This run uses the ASAP7 PDK with modified .lib files. The gates' delay, capacitance and power values were changed, so the results differ from those of the original ASAP7. The other PDK files (.lef, .gds, wire RC) are unchanged.

`src/rtl/bcd_press_counter_mux.sv`:
```
// Debounced press counter with BCD up/down count, modulo wrap, auto-repeat
// and a tick-paced multiplexed 8-segment display driver.
module bcd_press_counter_mux #(
    parameter int CLK_DIV        = 44801,
    parameter int DEBOUNCE_TICKS = 10,
    parameter int REPEAT_TICKS   = 0,
    parameter int DIGITS         = 2,
    parameter int MAX_COUNT      = 99,
    parameter int BLANK_LZ       = 0
) (
    input  logic                  clk,
    input  logic                  rst,
    input  logic                  btn,
    input  logic                  clr,
    input  logic                  up,
    output logic [7:0]            seg,
    output logic [DIGITS-1:0]     seg_on,
    output logic [4*DIGITS-1:0]   count_bcd,
    output logic                  wrap
);

    localparam int DW = $clog2(CLK_DIV + 1);
    localparam int BW = $clog2(DEBOUNCE_TICKS + 1);
    localparam int RW = (REPEAT_TICKS > 0) ? $clog2(REPEAT_TICKS + 1) : 1;
    localparam int IW = (DIGITS > 1) ? $clog2(DIGITS) : 1;
    localparam int CW = 4 * DIGITS;

    function automatic logic [31:0] f_to_bcd(input int v);
        logic [31:0] r;
        int          t;
        r = '0;
        t = v;
        for (int i = 0; i < 8; i++) begin
            r[4*i +: 4] = 4'(t % 10);
            t = t / 10;
        end
        return r;
    endfunction

    function automatic logic [7:0] f_decode(input logic [3:0] d);
        logic [7:0] s;
        case (d)
            4'd0:    s = 8'hFC;
            4'd1:    s = 8'h60;
            4'd2:    s = 8'hDA;
            4'd3:    s = 8'hF2;
            4'd4:    s = 8'h66;
            4'd5:    s = 8'hB6;
            4'd6:    s = 8'hBE;
            4'd7:    s = 8'hE0;
            4'd8:    s = 8'hFE;
            4'd9:    s = 8'hF6;
            default: s = 8'h00;
        endcase
        return s;
    endfunction

    localparam logic [31:0] MAX_BCD32 = f_to_bcd(MAX_COUNT);
    localparam logic [CW-1:0] MAX_BCD = MAX_BCD32[CW-1:0];

    logic [2:0]    r_sync1;
    logic [2:0]    r_sync2;
    logic [DW-1:0] r_div;
    logic [BW-1:0] r_db;
    logic [RW-1:0] r_rep;
    logic [CW-1:0] r_cnt;
    logic          r_wrap;
    logic [IW-1:0] r_idx;
    logic [7:0]    r_seg;
    logic [DIGITS-1:0] r_seg_on;

    logic          w_btn_s;
    logic          w_clr_s;
    logic          w_up_s;
    logic          w_tick;
    logic          w_event;
    logic [CW-1:0] w_inc;
    logic [CW-1:0] w_dec;
    logic          w_carry;
    logic          w_borrow;
    logic [IW-1:0] w_idx_nxt;
    logic [3:0]    w_digit;
    logic [DIGITS-1:0] w_lz;
    logic          w_zero_run;
    logic          w_blank;

    // Two-flop synchronizers for {up, clr, btn}
    always_ff @(posedge clk or negedge rst) begin
        if (!rst) begin
            r_sync1 <= '0;
            r_sync2 <= '0;
        end else begin
            r_sync1 <= {up, clr, btn};
            r_sync2 <= r_sync1;
        end
    end

    assign w_btn_s = r_sync2[0];
    assign w_clr_s = r_sync2[1];
    assign w_up_s  = r_sync2[2];

    assign w_tick = (r_div == DW'(CLK_DIV - 1));

    always_ff @(posedge clk or negedge rst) begin
        if (!rst) begin
            r_div <= '0;
        end else if (w_tick) begin
            r_div <= '0;
        end else begin
            r_div <= r_div + DW'(1);
        end
    end

    always_ff @(posedge clk or negedge rst) begin
        if (!rst) begin
            r_db  <= '0;
            r_rep <= '0;
        end else if (w_tick) begin
            if (!w_btn_s) begin
                r_db  <= '0;
                r_rep <= '0;
            end else if (int'(r_db) < DEBOUNCE_TICKS) begin
                r_db <= r_db + BW'(1);
            end else if (REPEAT_TICKS != 0) begin
                if (int'(r_rep) + 1 >= REPEAT_TICKS) begin
                    r_rep <= '0;
                end else begin
                    r_rep <= r_rep + RW'(1);
                end
            end
        end
    end

    always_comb begin
        w_event = 1'b0;
        if (w_tick && w_btn_s) begin
            if (int'(r_db) < DEBOUNCE_TICKS) begin
                w_event = (int'(r_db) + 1 == DEBOUNCE_TICKS);
            end else if (REPEAT_TICKS != 0) begin
                w_event = (int'(r_rep) + 1 >= REPEAT_TICKS);
            end
        end
    end

    // Ripple BCD increment/decrement of the whole count
    always_comb begin
        w_inc    = '0;
        w_dec    = '0;
        w_carry  = 1'b1;
        w_borrow = 1'b1;
        for (int i = 0; i < DIGITS; i++) begin
            if (!w_carry) begin
                w_inc[4*i +: 4] = r_cnt[4*i +: 4];
            end else if (r_cnt[4*i +: 4] >= 4'd9) begin
                w_inc[4*i +: 4] = 4'd0;
            end else begin
                w_inc[4*i +: 4] = r_cnt[4*i +: 4] + 4'd1;
                w_carry         = 1'b0;
            end
            if (!w_borrow) begin
                w_dec[4*i +: 4] = r_cnt[4*i +: 4];
            end else if (r_cnt[4*i +: 4] == 4'd0) begin
                w_dec[4*i +: 4] = 4'd9;
            end else begin
                w_dec[4*i +: 4] = r_cnt[4*i +: 4] - 4'd1;
                w_borrow        = 1'b0;
            end
        end
    end

    always_ff @(posedge clk or negedge rst) begin
        if (!rst) begin
            r_cnt  <= '0;
            r_wrap <= 1'b0;
        end else if (w_clr_s) begin
            r_cnt  <= '0;
            r_wrap <= 1'b0;
        end else if (w_event && w_up_s) begin
            if (r_cnt == MAX_BCD) begin
                r_cnt  <= '0;
                r_wrap <= 1'b1;
            end else begin
                r_cnt  <= w_inc;
                r_wrap <= 1'b0;
            end
        end else if (w_event) begin
            if (r_cnt == '0) begin
                r_cnt  <= MAX_BCD;
                r_wrap <= 1'b1;
            end else begin
                r_cnt  <= w_dec;
                r_wrap <= 1'b0;
            end
        end else begin
            r_wrap <= 1'b0;
        end
    end

    assign w_idx_nxt = (int'(r_idx) >= DIGITS - 1) ? '0 : r_idx + IW'(1);

    // w_lz[i]: digit i and every digit above it are zero
    always_comb begin
        w_lz       = '0;
        w_zero_run = 1'b1;
        for (int i = DIGITS - 1; i >= 0; i--) begin
            w_zero_run = w_zero_run && (r_cnt[4*i +: 4] == 4'd0);
            w_lz[i]    = w_zero_run;
        end
    end

    always_comb begin
        w_digit = 4'd0;
        w_blank = 1'b0;
        for (int i = 0; i < DIGITS; i++) begin
            if (w_idx_nxt == IW'(i)) begin
                w_digit = r_cnt[4*i +: 4];
                w_blank = (BLANK_LZ != 0) && (i > 0) && w_lz[i];
            end
        end
    end

    always_ff @(posedge clk or negedge rst) begin
        if (!rst) begin
            r_idx    <= '0;
            r_seg    <= 8'h00;
            r_seg_on <= '1;
        end else if (w_tick) begin
            r_idx    <= w_idx_nxt;
            r_seg    <= w_blank ? 8'h00 : f_decode(w_digit);
            r_seg_on <= ~(DIGITS'(1) << w_idx_nxt);
        end
    end

    assign seg       = r_seg;
    assign seg_on    = r_seg_on;
    assign count_bcd = r_cnt;
    assign wrap      = r_wrap;

endmodule
```
`config.mk`:
```
export PLATFORM = asap7
export DESIGN_NAME = bcd_press_counter_mux
export DESIGN_NICKNAME = d
export VERILOG_FILES = /design/src/rtl/bcd_press_counter_mux.sv
export SDC_FILE = /design/constraint.sdc
export NUM_CORES = 1
export LEC_CHECK = 0
export BC_NLDM_LIB_FILES = /design/modified/asap7sc7p5t_AO_RVT_FF_nldm_211120.lib /design/modified/asap7sc7p5t_INVBUF_RVT_FF_nldm_220122.lib /design/modified/asap7sc7p5t_OA_RVT_FF_nldm_211120.lib /design/modified/asap7sc7p5t_SIMPLE_RVT_FF_nldm_211120.lib /design/modified/asap7sc7p5t_SEQ_RVT_FF_nldm_220123.lib
export BUFFER_PORTS_ARGS = -buffer_cell BUFx3_ASAP7_75t_R
export CORE_MARGIN = 1
export CORE_UTILIZATION = 60
export CORNER = BC
export DETAILED_ROUTE_END_ITERATION = 10
export PLACE_DENSITY_LB_ADDON = 0.25
export SETUP_SLACK_MARGIN = 10.0
export SLEW_MARGIN = 20
export SYNTH_ARGS = -nofsm -noshare
export SYNTH_HDL_FRONTEND = slang
export SYNTH_SLANG_ARGS = --single-unit
```
`constraint.sdc`:
```
# times in ps, capacitances in fF
create_clock -name clk -period 210 [get_ports clk]
set_clock_uncertainty 15 [all_clocks]
set_input_delay 42 -clock clk [delete_from_list [all_inputs] [get_ports clk]]
set_output_delay 42 -clock clk [all_outputs]
set_load 2 [all_outputs]
```
`asap7_excerpts/config.mk`:
```
# From asap7/config.mk (excerpt)
# The design's config.mk overrides what is set with ?=.
export DONT_USE_CELLS          = *x1p*_ASAP7* *xp*_ASAP7*
export DONT_USE_CELLS          += SDF* ICG*
export IO_PLACER_H             ?= M4
export IO_PLACER_V             ?= M5
export MIN_ROUTING_LAYER       ?= M2
export MIN_CLK_ROUTING_LAYER   ?= M4
export MAX_ROUTING_LAYER       ?= M7
```
`asap7_excerpts/tech.lef`:
```
# From asap7/lef/asap7_tech_1x_201209.lef (excerpt)
LAYER M1
  TYPE ROUTING ;
  DIRECTION VERTICAL ;
  PITCH 0.036 ;
  WIDTH 0.018 ;
END M1
LAYER M2
  TYPE ROUTING ;
  DIRECTION HORIZONTAL ;
  WIDTH 0.018 ;
  PITCH 0.045 0.036 ;
END M2
LAYER M3
  TYPE ROUTING ;
  DIRECTION VERTICAL ;
  PITCH 0.036 ;
  WIDTH 0.018 ;
END M3
LAYER M4
  TYPE ROUTING ;
  DIRECTION HORIZONTAL ;
  PITCH 0.048 ;
  WIDTH 0.024 ;
END M4
LAYER M5
  TYPE ROUTING ;
  DIRECTION VERTICAL ;
  PITCH 0.048 ;
  WIDTH 0.024 ;
END M5
LAYER M6
  TYPE ROUTING ;
  DIRECTION HORIZONTAL ;
  PITCH 0.064 ;
  WIDTH 0.032 ;
END M6
LAYER M7
  TYPE ROUTING ;
  DIRECTION VERTICAL ;
  PITCH 0.064 ;
  WIDTH 0.032 ;
  TYPE ROUTING ;
  DIRECTION VERTICAL ;
END M7
# From asap7/lef/asap7sc7p5t_28_R_1x_220121a.lef (excerpt)
SITE asap7sc7p5t
  CLASS CORE ;
  SIZE 0.054 BY 0.270 ;
END asap7sc7p5t
```
`asap7_excerpts/setRC.tcl`:
```
# From asap7/setRC.tcl (excerpt)
# Resistance in kohm and capacitance in fF, per um of wire. Final timing uses extracted values instead.
set_layer_rc -layer M2 -resistance 4.62311E-02 -capacitance 1.84542E-01
set_layer_rc -layer M3 -resistance 3.63251E-02 -capacitance 1.53955E-01
set_layer_rc -layer M4 -resistance 2.03083E-02 -capacitance 1.89434E-01
set_layer_rc -layer M5 -resistance 1.93005E-02 -capacitance 1.71593E-01
set_layer_rc -layer M6 -resistance 1.18619E-02 -capacitance 1.76146E-01
set_layer_rc -layer M7 -resistance 1.25311E-02 -capacitance 1.47030E-01
set_wire_rc -signal -resistance 3.23151E-02 -capacitance 1.73323E-01
set_wire_rc -clock -resistance 5.13971E-02 -capacitance 1.44549E-01
```
`asap7_excerpts/modified/cells.lib`:
```
/* modified .lib (not the original values) */
/* Excerpt of the modified library that the flow read. It holds, for a selection of cell families,
   the type with the most instances after synthesis of the first run. It also covers part of the
   worst setup path after layout of the first run. Some of that path's arcs have their delay table,
   with only the index points near the path's slews and loads. Further tables are examples, with
   their first few index points only. All files have the units and conditions of the first.
   Everything else is left out. */
/* /design/modified/asap7sc7p5t_AO_RVT_FF_nldm_211120.lib (modified) */
library (asap7sc7p5t_AO_RVT_FF_nldm_211120) {
  delay_model : table_lookup;
  capacitive_load_unit (1,ff);
  leakage_power_unit : "1pW";
  time_unit : "1ps";
  voltage_unit : "1V";
  input_threshold_pct_fall : 50;
  input_threshold_pct_rise : 50;
  nom_voltage : 0.77;
  output_threshold_pct_fall : 50;
  output_threshold_pct_rise : 50;
  slew_lower_threshold_pct_fall : 10;
  slew_lower_threshold_pct_rise : 10;
  slew_upper_threshold_pct_fall : 90;
  slew_upper_threshold_pct_rise : 90;
  lu_table_template (delay_template_7x7_x1) {
    variable_1 : input_net_transition;
    variable_2 : total_output_net_capacitance;
  }
  power_lut_template (power_template_7x7_x1) {
    variable_1 : input_transition_time;
    variable_2 : total_output_net_capacitance;
  }
  cell (AO21x1_ASAP7_75t_R) {
    area : 0.08748;
    leakage_power () {
      value : 99.2383;
    }
    pin (Y) {
      direction : output;
      function : "(A1 * A2) + (B)";
      timing () {
        related_pin : "A1";
        timing_sense : positive_unate;
        timing_type : combinational;
        cell_rise (delay_template_7x7_x1) {
          index_1 ("5, 10, 20");
          index_2 ("0.72, 1.44");
          values ( \
            "7.3833, 8.74536", \
            "7.90902, 9.2733", \
            "8.77944, 10.1687" \
          );
        }
      }
      internal_power () {
        related_pin : "B";
        when : "(!A1 * !A2)";
        rise_power (power_template_7x7_x1) {
          index_1 ("5, 10");
          index_2 ("0.72, 1.44, 2.88");
          values ( \
            "0.0722465, 0.0756453, 0.0785929", \
            "0.0687776, 0.0715743, 0.0746251" \
          );
        }
      }
    }
    pin (A1) {
      direction : input;
      capacitance : 0.719209;
      rise_capacitance : 0.719209;
      fall_capacitance : 0.709453;
    }
    pin (A2) {
      direction : input;
      capacitance : 0.735641;
      rise_capacitance : 0.735641;
      fall_capacitance : 0.735441;
    }
    pin (B) {
      direction : input;
      capacitance : 0.735977;
      rise_capacitance : 0.727109;
      fall_capacitance : 0.735977;
    }
  }
}
/* /design/modified/asap7sc7p5t_INVBUF_RVT_FF_nldm_220122.lib (modified) */
library (asap7sc7p5t_INVBUF_RVT_FF_nldm_211120) {
  lu_table_template (delay_template_7x7_x1) {
    variable_1 : input_net_transition;
    variable_2 : total_output_net_capacitance;
  }
  cell (BUFx2_ASAP7_75t_R) {
    area : 0.0729;
    leakage_power () {
      value : 129.598;
    }
    pin (Y) {
      direction : output;
      function : "A";
      timing () {
        related_pin : "A";
        timing_sense : positive_unate;
        timing_type : combinational;
        cell_rise (delay_template_7x7_x1) {
          index_1 ("5, 10, 20");
          index_2 ("1.44, 2.88");
          values ( \
            "7.31481, 8.63311", \
            "8.19375, 9.50868", \
            "9.75139, 11.0581" \
          );
        }
      }
    }
    pin (A) {
      direction : input;
      capacitance : 0.755925;
      rise_capacitance : 0.755925;
      fall_capacitance : 0.755485;
    }
  }
  cell (INVx1_ASAP7_75t_R) {
    area : 0.04374;
    leakage_power () {
      value : 42.0749;
    }
    pin (Y) {
      direction : output;
      function : "!A";
      timing () {
        related_pin : "A";
        timing_sense : negative_unate;
        timing_type : combinational;
        cell_rise (delay_template_7x7_x1) {
          index_1 ("5, 10");
          index_2 ("0.72, 1.44, 2.88");
          values ( \
            "2.93439, 4.05016, 6.235", \
            "3.76945, 5.00027, 7.17527" \
          );
        }
      }
    }
    pin (A) {
      direction : input;
      capacitance : 0.840971;
      rise_capacitance : 0.840924;
      fall_capacitance : 0.840971;
    }
  }
}
/* /design/modified/asap7sc7p5t_OA_RVT_FF_nldm_211120.lib (modified) */
library (asap7sc7p5t_OA_RVT_FF_nldm_211120) {
  lu_table_template (delay_template_7x7_x1) {
    variable_1 : input_net_transition;
    variable_2 : total_output_net_capacitance;
  }
  cell (OA21x2_ASAP7_75t_R) {
    area : 0.10206;
    leakage_power () {
      value : 132.6;
    }
    pin (Y) {
      direction : output;
      function : "(A1 * B) + (A2 * B)";
    }
    pin (A1) {
      direction : input;
      capacitance : 0.568888;
      rise_capacitance : 0.56131;
      fall_capacitance : 0.568888;
    }
    pin (A2) {
      direction : input;
      capacitance : 0.596611;
      rise_capacitance : 0.596611;
      fall_capacitance : 0.596547;
    }
    pin (B) {
      direction : input;
      capacitance : 0.585415;
      rise_capacitance : 0.585415;
      fall_capacitance : 0.578912;
    }
  }
  cell (OAI21x1_ASAP7_75t_R) {
    area : 0.11664;
    pin (Y) {
      direction : output;
      function : "(!A1 * !A2) + (!B)";
      timing () {
        related_pin : "A1";
        timing_sense : negative_unate;
        timing_type : combinational;
        cell_rise (delay_template_7x7_x1) {
          index_1 ("5, 10, 20, 40");
          index_2 ("2.88, 5.76, 11.52");
          values ( \
            "7.15338, 11.1205, 19.0018", \
            "7.9562, 11.9072, 19.8532", \
            "9.69705, 13.6803, 21.5375", \
            "12.5304, 17.1887, 25.0807" \
          );
        }
      }
    }
    pin (A1) {
      direction : input;
      capacitance : 1.14007;
      rise_capacitance : 1.14007;
      fall_capacitance : 1.12693;
    }
    pin (A2) {
      direction : input;
      capacitance : 0.992606;
      rise_capacitance : 0.991401;
      fall_capacitance : 0.992606;
    }
    pin (B) {
      direction : input;
      capacitance : 1.26858;
      rise_capacitance : 1.26801;
      fall_capacitance : 1.26858;
    }
  }
}
/* /design/modified/asap7sc7p5t_SIMPLE_RVT_FF_nldm_211120.lib (modified) */
library (asap7sc7p5t_SIMPLE_RVT_FF_nldm_250407) {
  lu_table_template (delay_template_7x7) {
    variable_1 : input_net_transition;
    variable_2 : total_output_net_capacitance;
  }
  power_lut_template (power_template_7x7) {
    variable_1 : input_transition_time;
    variable_2 : total_output_net_capacitance;
  }
  cell (AND2x2_ASAP7_75t_R) {
    area : 0.08748;
    cell_leakage_power : 200.143;
    leakage_power () {
      value : 200.143;
    }
    pin (Y) {
      direction : output;
      function : "(A * B)";
    }
    pin (A) {
      direction : input;
      capacitance : 0.616424;
      rise_capacitance : 0.616424;
      fall_capacitance : 0.604117;
    }
    pin (B) {
      direction : input;
      capacitance : 0.628942;
      rise_capacitance : 0.627992;
      fall_capacitance : 0.628942;
    }
  }
  cell (AND5x1_ASAP7_75t_R) {
    area : 0.11664;
    pin (Y) {
      direction : output;
      function : "(A * B * C * D * E)";
      timing () {
        related_pin : "B";
        timing_sense : positive_unate;
        timing_type : combinational;
        cell_rise (delay_template_7x7) {
          index_1 ("10, 20, 40, 80");
          index_2 ("5.76, 11.52");
          values ( \
            "28.206, 39.0323", \
            "29.5609, 40.3963", \
            "32.0492, 42.9302", \
            "35.4666, 46.5355" \
          );
        }
      }
    }
    pin (A) {
      direction : input;
      capacitance : 0.616701;
      rise_capacitance : 0.614666;
      fall_capacitance : 0.616701;
    }
    pin (B) {
      direction : input;
      capacitance : 0.567933;
      rise_capacitance : 0.567933;
      fall_capacitance : 0.55689;
    }
    pin (C) {
      direction : input;
      capacitance : 0.566392;
      rise_capacitance : 0.566392;
      fall_capacitance : 0.554365;
    }
    pin (D) {
      direction : input;
      capacitance : 0.566041;
      rise_capacitance : 0.566041;
      fall_capacitance : 0.553355;
    }
    pin (E) {
      direction : input;
      capacitance : 0.610841;
      rise_capacitance : 0.610841;
      fall_capacitance : 0.597208;
    }
  }
  cell (NAND2x1_ASAP7_75t_R) {
    area : 0.08748;
    cell_leakage_power : 110.264;
    leakage_power () {
      value : 110.264;
    }
    pin (Y) {
      direction : output;
      function : "(!A) + (!B)";
      timing () {
        related_pin : "A";
        timing_sense : negative_unate;
        timing_type : combinational;
        cell_rise (delay_template_7x7) {
          index_1 ("5, 10, 20");
          index_2 ("0.72, 1.44, 2.88");
          values ( \
            "4.42032, 5.5616, 7.7801", \
            "5.35457, 6.50267, 8.73628", \
            "7.00775, 8.37381, 10.6955" \
          );
        }
      }
    }
    pin (A) {
      direction : input;
      capacitance : 1.21925;
      rise_capacitance : 1.21925;
      fall_capacitance : 1.1812;
    }
    pin (B) {
      direction : input;
      capacitance : 1.22102;
      rise_capacitance : 1.2192;
      fall_capacitance : 1.22102;
    }
  }
  cell (NOR2x1_ASAP7_75t_R) {
    area : 0.08748;
    cell_leakage_power : 51.8364;
    leakage_power () {
      value : 51.8364;
    }
    pin (Y) {
      direction : output;
      function : "(!A * !B)";
      timing () {
        related_pin : "A";
        timing_sense : negative_unate;
        timing_type : combinational;
        cell_rise (delay_template_7x7) {
          index_1 ("5, 10, 20");
          index_2 ("0.72, 1.44");
          values ( \
            "4.73646, 6.05516", \
            "5.58723, 6.94802", \
            "6.68329, 8.30574" \
          );
        }
      }
    }
    pin (A) {
      direction : input;
      capacitance : 1.14391;
      rise_capacitance : 1.10539;
      fall_capacitance : 1.14391;
    }
    pin (B) {
      direction : input;
      capacitance : 1.1594;
      rise_capacitance : 1.1594;
      fall_capacitance : 1.15734;
    }
  }
  cell (OR3x1_ASAP7_75t_R) {
    area : 0.08748;
    cell_leakage_power : 116.491;
    leakage_power () {
      value : 116.491;
    }
    pin (Y) {
      direction : output;
      function : "(A) + (B) + (C)";
      internal_power () {
        related_pin : "C";
        rise_power (power_template_7x7) {
          index_1 ("5, 10");
          index_2 ("0.72, 1.44, 2.88");
          values ( \
            "0.327337, 0.338049, 0.346841", \
            "0.319188, 0.327706, 0.337795" \
          );
        }
      }
    }
    pin (A) {
      direction : input;
      capacitance : 0.725601;
      rise_capacitance : 0.725601;
      fall_capacitance : 0.724238;
    }
    pin (B) {
      direction : input;
      capacitance : 0.680638;
      rise_capacitance : 0.667621;
      fall_capacitance : 0.680638;
    }
    pin (C) {
      direction : input;
      capacitance : 0.717357;
      rise_capacitance : 0.702811;
      fall_capacitance : 0.717357;
    }
  }
  cell (OR5x1_ASAP7_75t_R) {
    area : 0.11664;
    pin (Y) {
      direction : output;
      function : "(A) + (B) + (C) + (D) + (E)";
      timing () {
        related_pin : "E";
        timing_sense : positive_unate;
        timing_type : combinational;
        cell_fall (delay_template_7x7) {
          index_1 ("5, 10");
          index_2 ("5.76, 11.52");
          values ( \
            "24.168, 31.534", \
            "24.5841, 31.9503" \
          );
        }
      }
    }
    pin (A) {
      direction : input;
      capacitance : 0.629747;
      rise_capacitance : 0.629747;
      fall_capacitance : 0.627634;
    }
    pin (B) {
      direction : input;
      capacitance : 0.579951;
      rise_capacitance : 0.567303;
      fall_capacitance : 0.579951;
    }
    pin (C) {
      direction : input;
      capacitance : 0.577726;
      rise_capacitance : 0.564465;
      fall_capacitance : 0.577726;
    }
    pin (D) {
      direction : input;
      capacitance : 0.578177;
      rise_capacitance : 0.563886;
      fall_capacitance : 0.578177;
    }
    pin (E) {
      direction : input;
      capacitance : 0.62343;
      rise_capacitance : 0.608229;
      fall_capacitance : 0.62343;
    }
  }
  cell (TIEHIx1_ASAP7_75t_R) {
    area : 0.04374;
    cell_leakage_power : 1.35781;
    leakage_power () {
      value : 1.35781;
    }
    pin (H) {
      direction : output;
      function : "1";
    }
  }
  cell (XOR2x2_ASAP7_75t_R) {
    area : 0.16038;
    cell_leakage_power : 260.238;
    leakage_power () {
      value : 260.238;
    }
    pin (Y) {
      direction : output;
      function : "(A * !B) + (!A * B)";
      timing () {
        related_pin : "A";
        timing_sense : non_unate;
        timing_type : combinational;
        cell_rise (delay_template_7x7) {
          index_1 ("5, 10");
          index_2 ("1.44, 2.88");
          values ( \
            "17.3685, 19.3123", \
            "18.4717, 20.4187" \
          );
        }
      }
    }
    pin (A) {
      direction : input;
      capacitance : 1.17507;
      rise_capacitance : 1.08409;
      fall_capacitance : 1.17507;
    }
    pin (B) {
      direction : input;
      capacitance : 1.27645;
      rise_capacitance : 1.27645;
      fall_capacitance : 1.26874;
    }
  }
}
/* /design/modified/asap7sc7p5t_SEQ_RVT_FF_nldm_220123.lib (modified) */
library (asap7sc7p5t_SEQ_RVT_FF_nldm_220123) {
  lu_table_template (delay_template_7x7) {
    variable_1 : input_net_transition;
    variable_2 : total_output_net_capacitance;
  }
  power_lut_template (passive_power_template_7x1) {
    variable_1 : input_transition_time;
  }
  cell (DFFASRHQNx1_ASAP7_75t_R) {
    area : 0.37908;
    leakage_power () {
      value : 299.353;
    }
    pin (QN) {
      direction : output;
      function : "IQN";
      timing () {
        related_pin : "CLK";
        timing_sense : non_unate;
        timing_type : rising_edge;
        cell_fall (delay_template_7x7) {
          index_1 ("10, 20");
          index_2 ("1.44, 2.88, 5.76, 11.52");
          values ( \
            "25.6065, 29.4596, 35.3342, 44.8107", \
            "27.3121, 31.1705, 37.0453, 46.5201" \
          );
        }
      }
    }
    pin (CLK) {
      direction : input;
      capacitance : 0.52831;
      rise_capacitance : 0.52831;
      fall_capacitance : 0.528106;
      internal_power () {
        when : "(!D * !RESETN * !SETN * !QN)";
        rise_power (passive_power_template_7x1) {
          index_1 ("5, 10");
          values ( \
            "0.224115, 0.220872" \
          );
        }
      }
    }
    pin (D) {
      direction : input;
      capacitance : 0.6546;
      rise_capacitance : 0.6546;
      fall_capacitance : 0.651537;
    }
    pin (RESETN) {
      direction : input;
      capacitance : 0.843054;
      rise_capacitance : 0.843054;
      fall_capacitance : 0.840318;
    }
    pin (SETN) {
      direction : input;
      capacitance : 1.22268;
      rise_capacitance : 1.22022;
      fall_capacitance : 1.22268;
    }
    ff (IQN,IQNN) {
      clear : "!SETN";
      clocked_on : "CLK";
      next_state : "!D";
      preset : "!RESETN";
    }
  }
}
```
The following results are with the modified .lib, not the original.
## Cells and area after synthesis of the first run, for the excerpt's cell types

Cells by type:

| library cell | count | area (um^2) |
|---|---|---|
| DFFASRHQNx1 | 45 | 17.059 |
| INVx1 | 34 | 1.487 |
| AO21x1 | 23 | 2.012 |
| OR3x1 | 19 | 1.662 |
| AND2x2 | 15 | 1.312 |
| OA21x2 | 12 | 1.225 |
| NAND2x1 | 12 | 1.050 |
| NOR2x1 | 12 | 1.050 |
| XOR2x2 | 10 | 1.604 |
| BUFx2 | 9 | 0.656 |
| OAI21x1 | 6 | 0.700 |
| AND5x1 | 3 | 0.350 |
| OR5x1 | 3 | 0.350 |
| TIEHIx1 | 1 | 0.044 |
| types not in the excerpt (20) | 71 | 8.063 |
| all cells | 275 | 38.622 |

## Cell delays on the worst setup path of the routed design of the first run

Loads are pin plus wire capacitance. Wire resistance can move a delay away from a plain table lookup.

- Path type: register -> register
- Clock arrival at the launching flip-flop: 22.9 ps

Arcs:

| library cell | timing arc | edge in and out | wire delay to the input (ps) | input slew (ps) | load (fF) | cell delay (ps) | output arrival (ps) |
|---|---|---|---|---|---|---|---|
| DFFASRHQNx1 | CLK -> QN | rise -> fall | 0.0 | 17.2 | 4.13 | 33.0 | 56.0 |
| OR4x1 | D -> Y | fall -> fall | 0.4 | 21.2 | 2.48 | 17.0 | 73.3 |
| OR5x1 | E -> Y | fall -> fall | 0.3 | 9.8 | 7.61 | 26.3 | 99.9 |
| OR4x2 | B -> Y | fall -> fall | 1.2 | 24.7 | 5.52 | 20.8 | 121.9 |
| OAI21x1 | A1 -> Y | fall -> rise | 0.5 | 12.0 | 6.94 | 13.6 | 136.1 |
| AND5x1 | B -> Y | rise -> rise | 0.7 | 25.4 | 0.67 | 20.6 | 157.4 |
| OR2x2 | B -> Y | rise -> rise | 0.0 | 8.4 | 0.70 | 6.7 | 164.1 |

- Arrival: 164.1 ps
- Required time: 211.1 ps
- Path slack: 46.9 ps

The following results are with the modified .lib, not the original.
==> metrics.txt, run 1 <==
status finished clean; cts repair resizes 0; Die Area 100.5 um2; post-layout minimum cycle time 163.1 ps; total grt overflow 0; nets 346; f_max 6132 MHz; placed cell count 389; Async SR Flop Fraction 1.000; Mapped Area 38.62 um2; post-DP HPWL 485.7 um; Placed Area 43.36 um2; Die Wd 10.02 um; num ports 24; Routed WL 657 um; Routed Antenna Nets 0; PwrDens 9325 mW/mm2; Seq/Total Area, Yosys 0.4417; count leader, synth DFFASRHQNx1; Layout Utilization 0.7064; Antenna Diode Count 0; Initial Util 0.6172; Port Buf Inserts 22; cell taking the most area after synthesis DFFASRHQNx1; crit path to count_bcd[6]; routed vias 2682; Final Wtd Congestion 0.5378; share of cells above drive strength 1 0.2719; crit end category register; GRT Total Usage 0.08472; R2R Path Start r_div[8]; Worst setup startpoint r_div[8]; largest net degree at the start of global routing 46; first-pass GRT wire length 1106 um; max-cap viol count 0; CTS max path bufs 2; Worst Tran Pin Value 67.01 ps; FF-to-FF path depth 6; Synth top cells by count DFFASRHQNx1 (45), INVx1 (34), AO21x1 (23), OR3x1 (19), AND2x2 (15); Final setup viols 0; library cells used by synthesis 34; Synth-to-Final Area Change 14.46%; DRC 0; vias per cell 6.705; data required time of the critical path 211 ps; Reg2Reg Setup Slack 47 ps; Gate Count Post-Synth 275; die height 10.02 um; Relative slew margins 0.7906; reg2reg end count_bcd[6]; Clock Latency Late Sink 24 ps; area share of the largest cell type after synthesis 0.4417; min-delay src r_sync1[1]; WHS 3.202 ps; Max FO, Critical Path 8; flops & latches, synth 45; period utilisation layout 0.7765; Worst EP arrival 164 ps; Synth Area per Inst 0.1404 um2; Ys Warns 1; CTS tree done; Lkg Pwr 34.89 nW; clock slew at reported path FFs 18 ps; Final Cell Area 44.21 um2; final cell count without fillers 400; number of buffers created by CTS 5; largest cells by area after synthesis DFFASRHQNx1 (44%), AO21x1 (5.2%), OR3x1 (4.3%); Avg WL per Cell 1.643 um; CTS Sinks 45; clock root cell BUFx2; 1st-pass router iterations 3; type of origin of the critical path register; Initial DRC Count 73; fillcell total 332; vias in the first global route 2455; RSZ-0062 raised after global routing no; Most used DFF post-synth DFFASRHQNx1; setup_tns 0 ps; core area 62.58 um2; hold crit path type register to register; max-slew violations 0; CP Class register to register; H-tree levels 2; Peak VDD IR 0.002518 V; final hold vios 0; Rows 29
## registers in the layout (all words and copies together) (netlist names)
| name | cells |
|---|---|
| r_db | 4 |
| r_sync1 | 3 |
| count_bcd | 8 |
| wrap | 1 |
| seg_on | 2 |
| seg | 7 |
| r_sync2 | 3 |
| r_idx | 1 |
| r_div | 16 |
## stage by stage
step	power [W]	worst slack, ps
6_report	0.0004122	46.93
5_1_grt	0.0004284	43.55
4_1_cts	0.0004135	47.39
3_5_place_dp	0.0002577	49.94
3_3_place_gp	0.0002567	51.95
2_1_floorplan	0.0002392	55.98
## worst max-delay path, stage by stage, from the launching register on
cell and delay [ps]:
DFFASRHQNx1 33, OR4x1 17, OR5x1 26, OR4x2 21
OAI21x1 14, AND5x1 21, OR2x2 7
## layout make-up
type                       instances  area [um2]  area share
inverter                          34       1.487     0.03364
clock buffer                       7      0.5540     0.01253
clock inverter                     1     0.07290    0.001649
tap                               58       1.691     0.03826
multi-input combinational        183       19.10      0.4321
sequential                        45       17.06      0.3859
timing repair buffer              26       2.231     0.05046
tie                               46       2.012     0.04551
## routing by layer
| metal | vias to the layer above | global-route usage | routed length (um) |
|---|---|---|---|
| M4 | 19 | 0.02122 | 61 |
| M5 | 0 | 0.02426 | 17 |
| M1 | 1035 | - | - |
| M7 | - | 0 | 0 |
| M3 | 137 | 0.1794 | 338 |
| M2 | 1491 | 0.1873 | 240 |
| M6 | 0 | 0 | 0 |
## cell families after synthesis
kind of cell	after synthesis	share of synthesized area
xor+xnor	15	0.06229
compound gates	64	0.1774
simple gates	104	0.2548
flops	45	0.4417
buf+inv	45	0.06153
other cells	2	0.002265
## cells in the final DEF, fill, tap and decap left out
master       netlist  routed
DFFASRHQNx1       45      45
TIEHIx1            1      45
INVx1             34      34
AO21x1            23      23
BUFx3              1      23
OR3x1             19      19
AND2x2            15      15
AND3x1            12      12
NAND2x1           12      12
NOR2x1            12      12
OA21x2            12      12
OR4x1             10      10
XOR2x2            10      10
BUFx2              9       9
OA211x2            7       7
OR2x2              6       6
OAI21x1            6       6
AND4x1             6       6
XNOR2x2            5       5
OAI22x1            4       4
AOI21x1            4       4
OR5x1              3       3
AND5x1             3       3
AO22x1             3       3
OR3x4              2       2
AOI22x1            2       2
NOR3x1             2       2
NAND3x1            1       1
OR4x2              1       1
AO32x1             1       1
AO21x2             1       1
AO221x1            1       1
TIELOx1            1       1
INVx3              0       1
BUFx5              0       1
## power by group
group / total, W / internal [W] / switching (W) / leakage (nW)
Sequential: 0.000154 / 0.000136 / 0.0000175 / 7.42
Combinational: 0.000102 / 0.0000438 / 0.0000583 / 26.9
Clock: 0.000156 / 0.0000463 / 0.000110 / 0.598
Total: 0.000412 / 0.000227 / 0.000186 / 34.9
## what timing repair did
action	in CTS	in global routing
hold buffers	2	1
hold endpoints to repair	2	1
setup buffers	0	0
## worst min path at each step
| stage | endpoint | cells past startpoint | slack (ps) |
|---|---|---|---|
| CTS | r_sync1[1] | 1 | 0.06 |
| global route | r_sync2[1] | 1 | 3 |
| detailed placement | r_sync2[2] | 1 | 4 |
| finish | r_sync2[1] | 1 | 3 |
| floorplan | r_sync2[0] | 1 | 3 |
| global placement | r_sync2[2] | 1 | 4 |
Power figures use the tool's default switching activity.
==> run 2: changes to the inputs <==
CORE_UTILIZATION = 54   (was 60)
clock period = 130 ps   (was 210 ps; I/O delays follow)
The following results are with the modified .lib, not the original.
==> run 2 against run 1 <==
Effect of this change:
- sequential cell count is the same
- the flow now finishes with violations (setup timing)
- hold slack improved by 0.23 ps
- fmax rose by 15%
- critical path type unchanged
- largest power group unchanged
- highest routed layer unchanged
- clock power increased by 55%
==> metrics.txt, run 2 (synthesized netlist as in run 1, its figures left out) <==
Multi-input gate area 19.96 um2 (was 19.10 um2); Final setup viols 27 (was 0); period utilisation layout 1.092 (was 0.7765); FF-to-FF path depth 6 (unchanged); Worst Tran Pin Value 36.04 ps (was 67.01 ps); clock share of power 0.353 (was 0.379); CTS Sinks 45 (unchanged); Worst EP arrival 141 ps (was 164 ps); core area 70.51 um2 (was 62.58 um2); Final Cell Area 53.61 um2 (was 44.21 um2); Switch Pwr 0.0003124 W (was 0.0001856 W); f_max 7047 MHz (was 6132 MHz); Avg WL per Cell 1.616 um (was 1.643 um); max-slew violations 0 (unchanged); die height 10.46 um (was 10.02 um); Synth-to-Final Area Change 38.81% (was 14.46%); crit path to count_bcd[7] (was count_bcd[6]); type of origin of the critical path register (unchanged); Max FO, Critical Path 4 (was 8); final hold vios 0 (unchanged); max-cap viol count 0 (unchanged); CP most frequent cell OR5x1; Initial DRC Count 88 (was 73); placed cell count 444 (was 389); pre-CTS setup slack -8.625 ps (was 49.94 ps); status complete, but fails checks (was finished clean); reg2reg end count_bcd[7] (was count_bcd[6]); slowest CP cell DFFASRHQNx1 (unchanged); ordered cell list for the critical path OR4x1, OR5x1, OR5x1, XOR2x2, AND3x1, OR3x1 (was OR4x1, OR5x1, OR4x2, OAI21x1, AND5x1, OR2x2); H-tree levels 2 (unchanged); RSZ-0062 raised after global routing yes (was no); vias per cell 6.357 (was 6.705); CP Class register to register (unchanged); Pint 0.0003747 W (was 0.0002266 W); nets 432 (was 346); largest net degree at the start of global routing 19 (was 46); Rows 31 (was 29); M4 global-route usage 0.01984 (was 0.02122); Final Worst Setup Slack -11.90 ps (was 46.93 ps); M3 usage 0.1957 (was 0.1794); Final Wtd Congestion 0.6015 (was 0.5378); final cell count without fillers 490 (was 400); hold crit path type primary input to register (was register to register); register area 17.06 um2 (unchanged); Initial Util 0.5478 (was 0.6172); crit end category register (unchanged); Routed WL 792 um (was 657 um); total grt overflow 0 (unchanged); Relative slew margins 0.8874 (was 0.7906); Placed Area 48.42 um2 (was 43.36 um2); clock slew at reported path FFs 20 ps (was 18 ps); clock root cell BUFx2 (unchanged); Lkg Pwr 55.36 nW (was 34.89 nW); Port Buf Inserts 22 (unchanged); Clock Latency Late Sink 25 ps (was 24 ps); CTS max path bufs 2 (unchanged); Routed Antenna Nets 0 (unchanged); routed vias 3115 (was 2682); PwrDens 12820 mW/mm2 (was 9325 mW/mm2); number of buffers created by CTS 5 (unchanged); most frequent cells in the layout BUFx3 (82), DFFASRHQNx1 (45), TIEHIx1 (45) (was DFFASRHQNx1 (45), TIEHIx1 (45), INVx1 (34)); fillcell total 336 (was 332); first-pass GRT wire length 1303 um (was 1106 um); DRC 0 (unchanged); Layout Utilization 0.7603 (was 0.7064); data required time of the critical path 130 ps (was 211 ps); share of cells above drive strength 1 0.4626 (was 0.2719); Reg with most FFs r_div (unchanged); GRT Total Usage 0.09046 (was 0.08472); Crit path largest cell delay 28 ps (was 33 ps); Gate power share 0.312 (was 0.248); 1st-pass router iterations 3 (unchanged); vias in the first global route 2941 (was 2455); Worst setup startpoint r_div[9] (was r_div[8]); CTS tree done (unchanged); number of flip-flops in the largest register 16 (unchanged); Reg2Reg Setup Slack -12 ps (was 47 ps); post-layout minimum cycle time 141.9 ps (was 163.1 ps); GR Util M2 0.2001 (was 0.1873); post-DP HPWL 558.3 um (was 485.7 um); failing checks setup timing; Peak VDD IR 0.005692 V (was 0.002518 V); Die Area 109.3 um2 (was 100.5 um2); commonest non-fill, non-tap cell in the layout BUFx3; num ports 24 (unchanged); global routing's busiest layer M2 (unchanged); sw frac 0.4546 (was 0.4503); Flop pwr share 0.335 (was 0.374); Antenna Diode Count 0 (unchanged); R2R Path Start r_div[9] (was r_div[8]); Die Wd 10.46 um (was 10.02 um)
==> run 2: worst max-delay path, delay by kind of cell, from the launching register on <==
kind	cells	cell delay, ps
simple gates	5	71
flops	1	28
xor+xnor	1	18
==> run 2: what timing repair did <==
item,CTS,global route
hold endpoints to repair,33,0
pin swaps,12,19
setup buffers,14,10
endpoints found under the setup margin,37,38
gates cloned,1,0
resized for setup,24,14
hold buffers,13,0
==> run 2: routing by layer <==
layer | share of wire | routed length (um)
M3 | 0.53 | 421
M2 | 0.36 | 283
M5 | 0.019 | 15
M7 | 0 | 0
M4 | 0.088 | 70
M6 | 0 | 0
==> run 2: cell type report <==
type / instances / share of cell area
Clock inverter: 1 / 0.001360
Multi-Input combinational cell: 183 / 0.3723
Tap cell: 62 / 0.03372
Timing Repair Buffer: 112 / 0.1977
Clock buffer: 7 / 0.009519
Tie cell: 46 / 0.03753
Inverter: 34 / 0.02964
Sequential cell: 45 / 0.3182
==> run 2: metrics by stage <==
step / TNS, ps / power (W) / hold slack, ps
finish: -149.0 / 0.0006872 / 3.434
global route: -194.3 / 0.0007141 / 2.809
CTS: -86.82 / 0.0006826 / 3.367
detailed placement: -65.44 / 0.0004347 / 3.532
global placement: -50.82 / 0.0004322 / 3.365
floorplan: -98.58 / 0.0003870 / -4.733
==> run 2: power by group through the flow <==
stage                     logic, W  clock network, W  registers (W)
after CTS                 0.000208          0.000244       0.000231
after floorplan           0.000149                 0       0.000238
after global routing      0.000224          0.000259       0.000231
final                     0.000214          0.000242       0.000230
after detailed placement  0.000198                 0       0.000237
after global placement    0.000196                 0       0.000237
==> run 2: worst min path at each step <==
stage	from	end	cells past startpoint
after detailed placement	r_sync1[1]	r_sync2[1]	1
final	btn	r_sync1[0]	4
after global placement	r_sync1[1]	r_sync2[1]	1
after floorplan	rst	seg_on[0]	0
after global routing	up	r_sync1[2]	4
after CTS	r_sync1[1]	r_sync2[1]	1
==> run 3: changes to the inputs <==
ABC_AREA = 1   (was default)
CORE_UTILIZATION = 55   (was 54)
The following results are with the modified .lib, not the original.
==> run 3 against run 2 <==
Effect of this change:
- the flow finishes with violations (hold timing)
- clock-buffer cell count unchanged
- worst setup slack improved by 13 ps
- sequential cell count is the same
- combinational power up 43%
- largest power group is now combinational cells
- critical endpoint is now count_bcd[5]
- via count increased by 7.0%
- clock power rose by 9.1%
- hold slack got worse by 5.6 ps
==> metrics.txt, run 3 <==
Most used DFF post-synth DFFASRHQNx1 (unchanged); Seq/Total Area, Yosys 0.3945 (was 0.4417); Reg with most FFs r_div (unchanged); data required time of the critical path 130 ps (about the same); num ports 24 (unchanged); f_max 7741 MHz (was 7047 MHz); max-slew violations 0 (unchanged); Worst EP arrival 129 ps (was 141 ps); crit end category register (unchanged); type of origin of the critical path register (unchanged); H-tree levels 2 (unchanged); post-DP HPWL 650.5 um (was 558.3 um); Flop pwr share 0.292 (was 0.335); number of flip-flops in the largest register 16 (unchanged); nets 498 (was 432); Routed Antenna Nets 0 (unchanged); Gate Count Post-Synth 338 (was 275); first-pass GRT wire length 1417 um (was 1303 um); Initial DRC Count 75 (was 88); Final setup viols 0 (was 27); clock share of power 0.328 (was 0.353); Antenna Diode Count 0 (unchanged); Die Area 118.1 um2 (was 109.3 um2); hold crit path type primary input to async pin (was primary input to register); post-layout minimum cycle time 129.2 ps (was 141.9 ps); library cells used by synthesis 34 (unchanged); Worst Tran Pin Value 87.47 ps (was 36.04 ps); Avg WL per Cell 1.563 um (was 1.616 um); most frequent cells in the layout BUFx3 (95), INVx1 (61), NAND2x1 (55) (was BUFx3 (82), DFFASRHQNx1 (45), TIEHIx1 (45)); routed vias 3332 (was 3115); failing checks hold timing (was setup timing); cell taking the most area after synthesis DFFASRHQNx1 (unchanged); Peak VDD IR 0.006192 V (was 0.005692 V); total grt overflow 0 (unchanged); number of buffers created by CTS 5 (unchanged); status complete, but fails checks (unchanged); CTS max path bufs 2 (unchanged); GRT Total Usage 0.09006 (was 0.09046); Relative slew margins 0.7267 (was 0.8874); Clock Latency Late Sink 25 ps (about the same); Ys Warns 1 (unchanged); PwrDens 14010 mW/mm2 (was 12820 mW/mm2); Gate power share 0.380 (was 0.312); Placed Area 51.74 um2 (was 48.42 um2); Port Buf Inserts 22 (unchanged); vias in the first global route 3097 (was 2941); share of cells above drive strength 1 0.3563 (was 0.4626); Routed WL 872 um (was 792 um); RSZ-0062 raised after global routing yes (unchanged); count leader, synth INVx1 (was DFFASRHQNx1); Switch Pwr 0.0003895 W (was 0.0003124 W); largest net degree at the start of global routing 46 (was 19); WHS -2.207 ps (was 3.434 ps); Synth-to-Final Area Change 33.04% (was 38.81%); 1st-pass router iterations 5 (was 3); final hold vios 2 (was 0); Initial Util 0.5686 (was 0.5478); CP Class register to register (unchanged); Die Wd 10.87 um (was 10.46 um); CTS Sinks 45 (unchanged); largest cells by area after synthesis DFFASRHQNx1 (39%), NAND2x1 (12%), INVx1 (6.8%) (was DFFASRHQNx1 (44%), AO21x1 (5.2%), OR3x1 (4.3%)); period utilisation layout 0.9937 (was 1.092); area share of the largest cell type after synthesis 0.3945 (was 0.4417); setup_tns 0 ps (was -149.0 ps); flops & latches, synth 45 (unchanged); Final Cell Area 57.53 um2 (was 53.61 um2); clock root cell BUFx2 (unchanged); Pint 0.0004167 W (was 0.0003747 W); sw frac 0.4831 (was 0.4546); core area 76.05 um2 (was 70.51 um2); Final Wtd Congestion 0.6013 (was 0.6015); Rows 32 (was 31); Mapped Area 43.24 um2 (was 38.62 um2); Lkg Pwr 54.20 nW (was 55.36 nW); Synth Area per Inst 0.1279 um2 (was 0.1404 um2); DRC 0 (unchanged); clock slew at reported path FFs 20 ps (about the same); max-cap viol count 0 (unchanged); commonest non-fill, non-tap cell in the layout BUFx3 (unchanged); CTS tree done (unchanged); Synth top cells by count INVx1 (67), NAND2x1 (61), DFFASRHQNx1 (45), NOR2x1 (31), OAI21x1 (24) (was DFFASRHQNx1 (45), INVx1 (34), AO21x1 (23), OR3x1 (19), AND2x2 (15)); die height 10.87 um (was 10.46 um); Async SR Flop Fraction 1.000 (unchanged); vias per cell 5.971 (was 6.357); Max FO, Critical Path 5 (was 4)
[run 3: cell types whose count changed after synthesis, moves of 4 or more]
cell,before,now
INVx1,34,67
NAND2x1,12,61
XOR2x2,10,6
AO21x1,23,16
NAND3x1,1,7
OR3x1,19,3
OAI21x1,6,24
AND2x2,15,0
OA211x2,7,0
NOR2x1,12,31
NAND2x2,0,4
BUFx2,9,1
[run 3: per-layer routing]
metal / vias up / track usage / routed length, um
M7: - / 0 / 0
M6: 0 / 0 / 0
M5: 0 / 0.01701 / 12
M4: 17 / 0.02006 / 78
M3: 165 / 0.1957 / 460
M2: 1819 / 0.2024 / 321
M1: 1331 / - / -
[run 3: final cells by class]
cell class / instances / area, um2
multi-input cells: 218 / 23.31
fillers: 402 / 18.52
flip-flops and latches: 45 / 17.06
repair buffers: 108 / 9.477
inverters: 69 / 3.149
tie cells: 46 / 2.012
well taps: 64 / 1.866
clock buffers: 7 / 0.5978
clock inverters: 1 / 0.05832
[run 3: power by group through the flow]
stage          clock network, W  logic [W]  registers (W)
6_report               0.000264   0.000307       0.000235
5_1_grt                0.000277   0.000320       0.000236
4_1_cts                0.000267   0.000292       0.000235
3_5_place_dp                  0   0.000250       0.000249
3_3_place_gp                  0   0.000247       0.000249
2_1_floorplan                 0   0.000197       0.000249
[run 3: critical path: stages, from the launching register on]
cell and delay [ps]:
DFFASRHQNx1 32, NAND2x2 8, INVx1 4, NAND2x1 4, NOR2x1 7, NAND3x1 9, NOR3x1 15, OR3x4 18
OAI21x1 3
[run 3: what timing repair did]
item,CTS,global route
pin swaps,14,27
hold buffers,10,0
hold endpoints to repair,26,0
setup buffers,29,13
gates cloned,0,0
setup endpoints to repair,30,32
resized for setup,6,10
[run 3: cells by family (layout without fill, tap and decap cells)]
kind of cell / Yosys count / count (layout) / share of synthesized area
other: 2 / 46 / 0.002023
and+or+nand+nor: 152 / 152 / 0.3446
AOI/OAI and AO/OA: 58 / 58 / 0.1483
xor gates and xnor gates: 8 / 8 / 0.02967
buffers and inverters: 73 / 185 / 0.08092
DFF: 45 / 45 / 0.3945
[run 3: final timing paths]
check / start / end / slack (ps) / cells after the start
max: r_div[7] / count_bcd[5] / 0.8 / 8
min: rst / count_bcd[7] / -2 / 2
max reg2reg: r_div[7] / count_bcd[5] / 0.8 / 8
min reg2reg: r_sync1[2] / r_sync2[2] / 3 / 1
max in group asynchronous: rst / seg_on[1] / 64 / 2
min in group clk: r_sync1[2] / r_sync2[2] / 3 / 1
[run 3: stage by stage]
step	instances	util	total power (W)	setup WS (ps)
2_1_floorplan	382	-	0.0004454	-0.07901
3_3_place_gp	498	0.6804	0.0004962	4.058
3_5_place_dp	498	0.6804	0.0004992	2.484
4_1_cts	545	0.7350	0.0007940	1.286
5_1_grt	558	0.7565	0.0008335	-2.966
6_report	558	0.7565	0.0008062	0.8223
